[src/rtl/pipe_pkg.sv]
// Shared constants and types for the write-back stage and register file.
package pipe_pkg;

    localparam int DATA_W   = 32;
    localparam int ADDR_W   = 5;
    localparam int NUM_REGS = 32;

    // Write-back source select encodings.
    localparam logic [1:0] MD_FUNC = 2'b00;
    localparam logic [1:0] MD_MEM  = 2'b01;
    localparam logic [1:0] MD_SLT  = 2'b10;
    localparam logic [1:0] MD_RSVD = 2'b11;

    localparam logic [ADDR_W-1:0] REG_ZERO = 5'd0;

    // Contents of the WB pipeline register.
    typedef struct packed {
        logic              rw;
        logic [ADDR_W-1:0] da;
        logic [1:0]        md;
        logic [DATA_W-1:0] f;
        logic              nxorv;
    } wb_reg_t;

endpackage

[src/rtl/register_array.sv]
// 32x32 register array: two asynchronous read ports, one synchronous write
// port, R0 reads as zero and is never written, synchronous clear on reset.
module register_array
    import pipe_pkg::*;
(
    input  logic              clk,
    input  logic              reset,
    input  logic              we,
    input  logic [ADDR_W-1:0] waddr,
    input  logic [DATA_W-1:0] wdata,
    input  logic [ADDR_W-1:0] raddr_a,
    input  logic [ADDR_W-1:0] raddr_b,
    output logic [DATA_W-1:0] rdata_a,
    output logic [DATA_W-1:0] rdata_b
);

    logic [DATA_W-1:0] mem [NUM_REGS];

    // Clear everything on reset; otherwise write any register except R0.
    always_ff @(posedge clk) begin
        if (reset) begin
            for (int i = 0; i < NUM_REGS; i++) begin
                mem[i] <= '0;
            end
        end else if (we && (waddr != REG_ZERO)) begin
            mem[waddr] <= wdata;
        end
    end

    // Address 0 is decoded to zero rather than relying on mem[0] contents.
    always_comb begin
        rdata_a = '0;
        rdata_b = '0;
        if (raddr_a != REG_ZERO) rdata_a = mem[raddr_a];
        if (raddr_b != REG_ZERO) rdata_b = mem[raddr_b];
    end

endmodule

[src/rtl/write_back_register_file.sv]
// Write-back stage plus register file: WB pipeline register, write-back
// source mux, register array with write-through bypass, and RAW hazard
// detection against the instruction currently in execute.
module write_back_register_file
    import pipe_pkg::*;
(
    input  logic              clk,
    input  logic              reset,
    input  logic              RW_EX,
    input  logic [ADDR_W-1:0] DA_EX,
    input  logic [1:0]        MD_EX,
    input  logic [DATA_W-1:0] F_EX,
    input  logic              NxorV_EX,
    input  logic [DATA_W-1:0] DMEM_DATA,
    input  logic [ADDR_W-1:0] AA,
    input  logic [ADDR_W-1:0] BA,
    input  logic              use_A,
    input  logic              use_B,
    output logic [DATA_W-1:0] A_DATA,
    output logic [DATA_W-1:0] B_DATA,
    output logic              stall,
    output logic              RW_WB,
    output logic [ADDR_W-1:0] DA_WB,
    output logic [DATA_W-1:0] WB_DATA
);

    wb_reg_t           wb_q;
    logic              wb_we;
    logic [DATA_W-1:0] arr_a;
    logic [DATA_W-1:0] arr_b;

    // WB pipeline register: unconditional capture, bubbles arrive as RW_EX=0.
    always_ff @(posedge clk) begin
        if (reset) begin
            wb_q <= '0;
        end else begin
            wb_q.rw    <= RW_EX;
            wb_q.da    <= DA_EX;
            wb_q.md    <= MD_EX;
            wb_q.f     <= F_EX;
            wb_q.nxorv <= NxorV_EX;
        end
    end

    // Select the write-back value; the reserved encoding drives zero.
    always_comb begin
        WB_DATA = '0;
        case (wb_q.md)
            MD_FUNC: WB_DATA = wb_q.f;
            MD_MEM:  WB_DATA = DMEM_DATA;
            MD_SLT:  WB_DATA = {{(DATA_W-1){1'b0}}, wb_q.nxorv};
            MD_RSVD: WB_DATA = '0;
            default: WB_DATA = '0;
        endcase
    end

    assign RW_WB = wb_q.rw;
    assign DA_WB = wb_q.da;
    assign wb_we = wb_q.rw && (wb_q.da != REG_ZERO);

    register_array u_register_array (
        .clk     (clk),
        .reset   (reset),
        .we      (wb_we),
        .waddr   (wb_q.da),
        .wdata   (WB_DATA),
        .raddr_a (AA),
        .raddr_b (BA),
        .rdata_a (arr_a),
        .rdata_b (arr_b)
    );

    // Read ports: R0 is zero, then bypass from WB, then the array.
    // Outputs are held at zero while reset is asserted.
    always_comb begin
        A_DATA = '0;
        B_DATA = '0;
        if (!reset) begin
            if (AA == REG_ZERO)                A_DATA = '0;
            else if (wb_we && (wb_q.da == AA)) A_DATA = WB_DATA;
            else                               A_DATA = arr_a;
            if (BA == REG_ZERO)                B_DATA = '0;
            else if (wb_we && (wb_q.da == BA)) B_DATA = WB_DATA;
            else                               B_DATA = arr_b;
        end
    end

    // RAW hazard against execute only; WB-stage dependencies are bypassed.
    always_comb begin
        stall = 1'b0;
        if (!reset && RW_EX && (DA_EX != REG_ZERO)) begin
            stall = (use_A && (AA == DA_EX)) || (use_B && (BA == DA_EX));
        end
    end

endmodule

[config.mk]
export PLATFORM = asap7
export DESIGN_NAME = write_back_register_file
export DESIGN_NICKNAME = d
export VERILOG_FILES = /design/src/rtl/pipe_pkg.sv /design/src/rtl/register_array.sv /design/src/rtl/write_back_register_file.sv
export SDC_FILE = /design/constraint.sdc
export NUM_CORES = 2
export LEC_CHECK = 0
export CAP_MARGIN = 20
export CORE_AREA = 1 1 41.6 41.8
export CORNER = WC
export DETAILED_ROUTE_END_ITERATION = 7
export DIE_AREA = 0 0 42.6 42.8
export DONT_BUFFER_PORTS = 1
export GPL_TIMING_DRIVEN = 0
export PLACE_DENSITY_LB_ADDON = 0.12
export SLEW_MARGIN = 10
export SYNTH_ARGS = -nofsm -noshare
export SYNTH_HDL_FRONTEND = slang
export SYNTH_SLANG_ARGS = --single-unit
[constraint.sdc]
# times in ps, capacitances in fF
create_clock -name clk -period 2340 [get_ports clk]
set_input_delay 702 -clock clk [delete_from_list [all_inputs] [get_ports clk]]
set_output_delay 702 -clock clk [all_outputs]
set_load 3 [all_outputs]
[Word level (Yosys, flattened, before mapping)]
Memory sizes are Yosys's and may differ from the RTL's.
Cells that the tools add are included.
Operators by class
  equal/unequal tests: 7
  multiplexer cells: 18
  reduce and logical (&&, ||, !) cells: 18
Operator list (number)
  32-bit two-way mux: 9
  32-bit case mux with 4 select lines: 1
  32-bit OR reduction: 1
  5-bit equality test: 4
  5-bit nonzero test: 4
  5-bit zero test: 2
  1-bit logical AND: 8
  1-bit two-way mux: 7
  5-bit two-way mux: 1
  2-bit equality test, second input constant: 2
  2-bit by 1-bit equality test with 1-bit output, second input constant: 1
  2-bit zero test: 1
  1-bit zero test: 1
  1-bit logical OR: 1
Storage, ports and cells
  register bits: 41
  bits in writable memories: 1024
  input bits: 87
  output and inout port bits: 103
  word-level logic and storage cells: 49
  memories: 1
Memory list
  u_register_array.mem: depth 32, width 32, rd ports 2, clocked after memory_dff 0, wr ports 32, RTL line register_array.sv:17  | logic [DATA_W-1:0] mem [NUM_REGS];

[Longest topological paths before layout]
  word-level depth: 8
  gate-level depth with buffers: 10
  mapped depth without buffers: 6

[By module]
Synthesis repeated with hierarchy kept, for this count alone.
Second synthesis, totals
  cell total of the unflattened synthesis: 7547
  area total of the unflattened synthesis: 943.093 um^2
By module, submodules not included
  register_array: instances 1, cells an instance 7053, area each 889.147 um^2, seq. area each 289.267 um^2
  write_back_register_file: instances 1, cells an instance 494, area each 53.946 um^2, seq. area each 11.956 um^2

[Worst setup path after synthesis]
OpenSTA, ideal clock, no wires.
  path kind: input to output
  start: in AA[3]
  end: out A_DATA[17]
  data arrival time: 1072.7 ps
  slack: 565.3 ps
  cell stages on the path: 8
  path buffers: 2
  path through: BUFx4f > XNOR2x2 > OR5x1 > OR2x2 > AND2x4 > BUFx6f > OA221x2 > AO21x2
On the way
  word-level cells in the longest chain between the ends: 5
  elaborated cells between the ends (all ways): 9
Ends and longest elaborated chain
  start, declared: RTL line write_back_register_file.sv:15  | input logic [ADDR_W-1:0] AA,
  memory 32 x 32 bit, or another cell as far along
  32-bit two-way mux / 1-bit logical AND (equally long branches): RTL line register_array.sv:34, write_back_register_file.sv:80
  32-bit two-way mux: RTL line write_back_register_file.sv:80  | else if (wb_we && (wb_q.da == AA)) A_DATA = WB_DATA;
  32-bit two-way mux (*): RTL line write_back_register_file.sv:79  | if (AA == REG_ZERO) A_DATA = '0;
  32-bit two-way mux (*): RTL line write_back_register_file.sv:78  | if (!reset) begin
  end, declared: RTL line write_back_register_file.sv:19  | output logic [DATA_W-1:0] A_DATA,
Mark *: on every way between the ends. The rest lies on a longest branch, timed or not.

[Worst setup path in the final report]
  start: in AA[2]
  end: out A_DATA[20]
The elaborated chain is that of the path after synthesis.

==> run_results.csv <==
group,metric,value,unit
outcome,status,"complete, no violations",
clock_tree,clock_latency,180,ps
min_path,min_path_type,"flip-flop to flip-flop",
critical_path,r2r_cells,7,
power,vdd_drop_max,0.638,mV
critical_path,crit_path_frequent_cell,"BUFx3",
critical_path,critPathCaptureType,"output port",
critical_path,cp_cell_sequence,"BUFx3 > NOR2x1 > BUFx3 > BUFx2 > AOI22x1 > OA211x2 > OR3x1 > AO22x2",
yosys,ys_seq_area_share,33.5,%
grt,grt_remaining_overflow,0,
grt,grt_pass1_vias,67800,
yosys,syn_avg_cell_area,0.122,um^2
clock_tree,clk_pin_slew_worst_paths,27,ps
die,io_pins,190,
place,place.gp.congestion,0.883,
die,num_rows,150,
clock_tree,htreeDepth,2,
sta,grt_setup_unrepaired,"no",
critical_path,critPathKind,"primary input to output port",
routing,wl_per_cell,6.11,um
yosys,synth_async_sr_flop_share,0,%
clock_tree,cts-root-buf,"BUFx8",
routing,wl_m4,11300,um
place,dp_hpwl,36200,um
min_path,hp-start,"u_register_array.mem[24][6]$_SDFFCE_PN0P_",
yosys,ys_ff_latch,1033,
critical_path,reg2reg_slack,1689,ps
cells_and_area,finalNetCount,7487,
sta,setup_tns,0,ps
sta,skew,24.8,ps
cells_and_area,final_cell_mix,"OR3x1 (1176), OAI21x1 (1067), DFFHQNx1 (1033)",
yosys,yosysTopAreaCellShare,33.5,%
die,initial_core_util,54.7,%
die,die_w,42.6,um
yosys,netlist_area,899,um^2
critical_path,crit_fanout,10,
critical_path,crit_slowest_cell,"NOR2x1",
power,power_leakage,12.3,uW
cells_and_area,syn_to_final_growth,4.36,%
sta,slew_headroom,18.4,%
die,die_area,1820,um^2
critical_path,worst_ep_required_time,1638,ps
place,portBuffers,0,
sta,worst_pin_slew,261,ps
clock_tree,cts_buffers,59,
critical_path,reg2reg_from,"DA_WB[1]$_SDFF_PP0_",
run,drv_cap,0,
power,power.density,1020,nW/um^2
critical_path,path_delay_family,"buffers and inverters",
cells_and_area,diodes,0,
sta,drv_slew,0,
die,die_y,42.8,um
critical_path,rr_endpoint,"u_register_array.mem[22][5]$_SDFFCE_PN0P_",
routing,first_iter_violations,3401,
yosys,synth.area.top_cells,"DFFHQNx1 (34%), OAI21x1 (14%), OR3x1 (11%), OA211x2 (6.0%), NAND2x1 (5.7%)",
clock_tree,cts_setup_buffers,0,
sta,fin_crit_sh,88.7,%
routing,wl_m2,12000,um
yosys,ys.flop_type,"DFFHQNx1",
cells_and_area,drive_above_1_share,28.9,%
yosys,synth_cell_types,42,
min_path,hold_depth,2,
grt,grt_max_degree,26,
critical_path,critical_path_buf_inv_count,3,
critical_path,critPathLaunchType,"primary input",
clock_tree,cts_tree,"built",
routing,first_pass_iters,8,
yosys,synthCells,7339,
cells_and_area,layout_commonest_cell,"OR3x1",
yosys,synth_top_cell_by_area,"DFFHQNx1",
clock_tree,cts_hold_buf,0,
cells_and_area,fin_cells,7824,
sta,post-route-min-period,2076,ps
critical_path,arrival,1374,ps
sta,hold_viol,0,
grt,gr-usage-all-layers,29.6,%
yosys,synth_warnings,1,
grt,grt_pass1_wl,59400,um
die,coreArea,1640,um^2
sta,setup_violations,0,
clock_tree,ctsResizeCount,0,
routing,vias,89100,
place,dpl.cell_count,7715,
min_path,hold_end,"u_register_array.mem[24][6]$_SDFFCE_PN0P_",
yosys,synth_fp_nets,7426,
sta,max_freq,0.482,GHz
clock_tree,cts.sinks,1033,
routing,routed_wl,47800,um
routing,drc,0,
routing,routed_via_density,11.4,
clock_tree,clock_path_buffers,3,
critical_path,max_stage_delay,134,ps
routing,wl_m3,17500,um
routing,ant_nets,0,
[per-layer routing]
metal  vias to the layer above  share of wire (%)  GRT usage [%]
M3                       13100                 37           46.7
M7                           -               0.36          0.556
M4                        3840                 24           27.2
M1                       25900                  -              -
M2                       45100                 25           54.7
M6                         107                2.7           2.66
M5                        1019                 12           19.4
[worst reg2reg max path: cells and delay by family, from the launching register on]
family | cells | stage delay (ps)
AOI/OAI and AO/OA | 1 | 15
buffers and inverters | 3 | 199
DFF | 1 | 80
and+or+nand+nor | 3 | 321
[kinds of logic after synthesis]
| family | Yosys count | synth area share [%] |
|---|---|---|
| XOR/XNOR | 20 | 0.357 |
| flip-flops | 1033 | 33.5 |
| buffers and inverters | 1247 | 9.40 |
| AO/OA/AOI/OAI | 2526 | 32.1 |
| AND/OR/NAND/NOR | 2513 | 24.6 |
[power by group]
part	internal (uW)	switching, uW
clock network	177	163
registers	413	1.10
logic	59.6	130
[flip-flops by register name (all words and copies together), names as in the netlist]
signal,count
wb_q,35
DA_WB,5
RW_WB,1
u_register_array.mem,992
[worst max-delay path by stage]
stage	start	end	cells past startpoint
floorplan	AA[3]	A_DATA[17]	8
global placement	AA[2]	A_DATA[20]	8
detailed placement	AA[2]	A_DATA[20]	8
CTS	AA[2]	A_DATA[20]	8
global route	AA[2]	A_DATA[20]	8
finish	AA[2]	A_DATA[20]	8
[cells in the mapped netlist (46+ instances only)]
cell and instances:
OR3x1 1176, AO21x1 576, NOR2x1 99, BUFx2 688, BUFx6f 46, OA21x2 87
AND2x2 491, OAI21x1 1067, NAND2x1 588, AOI22x1 87, BUFx3 98, OA211x2 464
AO221x1 62, DFFHQNx1 1033, INVx1 398, AND3x1 59
[metrics by stage]
step	util, %	hold slack, ps	instance area, um^2	power [uW]	worst slack, ps
3_5_place_dp	55.4	92.7	910	614	339
3_3_place_gp	55.4	92.7	910	614	335
6_report	57.1	93.7	938	956	264
5_1_grt	57.1	95.2	938	952	326
4_1_cts	57.1	93.7	938	934	337
2_1_floorplan	-	90.9	899	558	565
[cell type report]
cell class | instances | area, um^2
tap | 376 | 11.0
clock inverter | 25 | 4.30
sequential | 1033 | 301
inverter | 405 | 17.8
clock buffer | 84 | 23.9
fill | 9048 | 705
multi-input combinational | 5059 | 513
buffer | 842 | 66.6
Note: power is estimated with default switching activity, not from simulation.
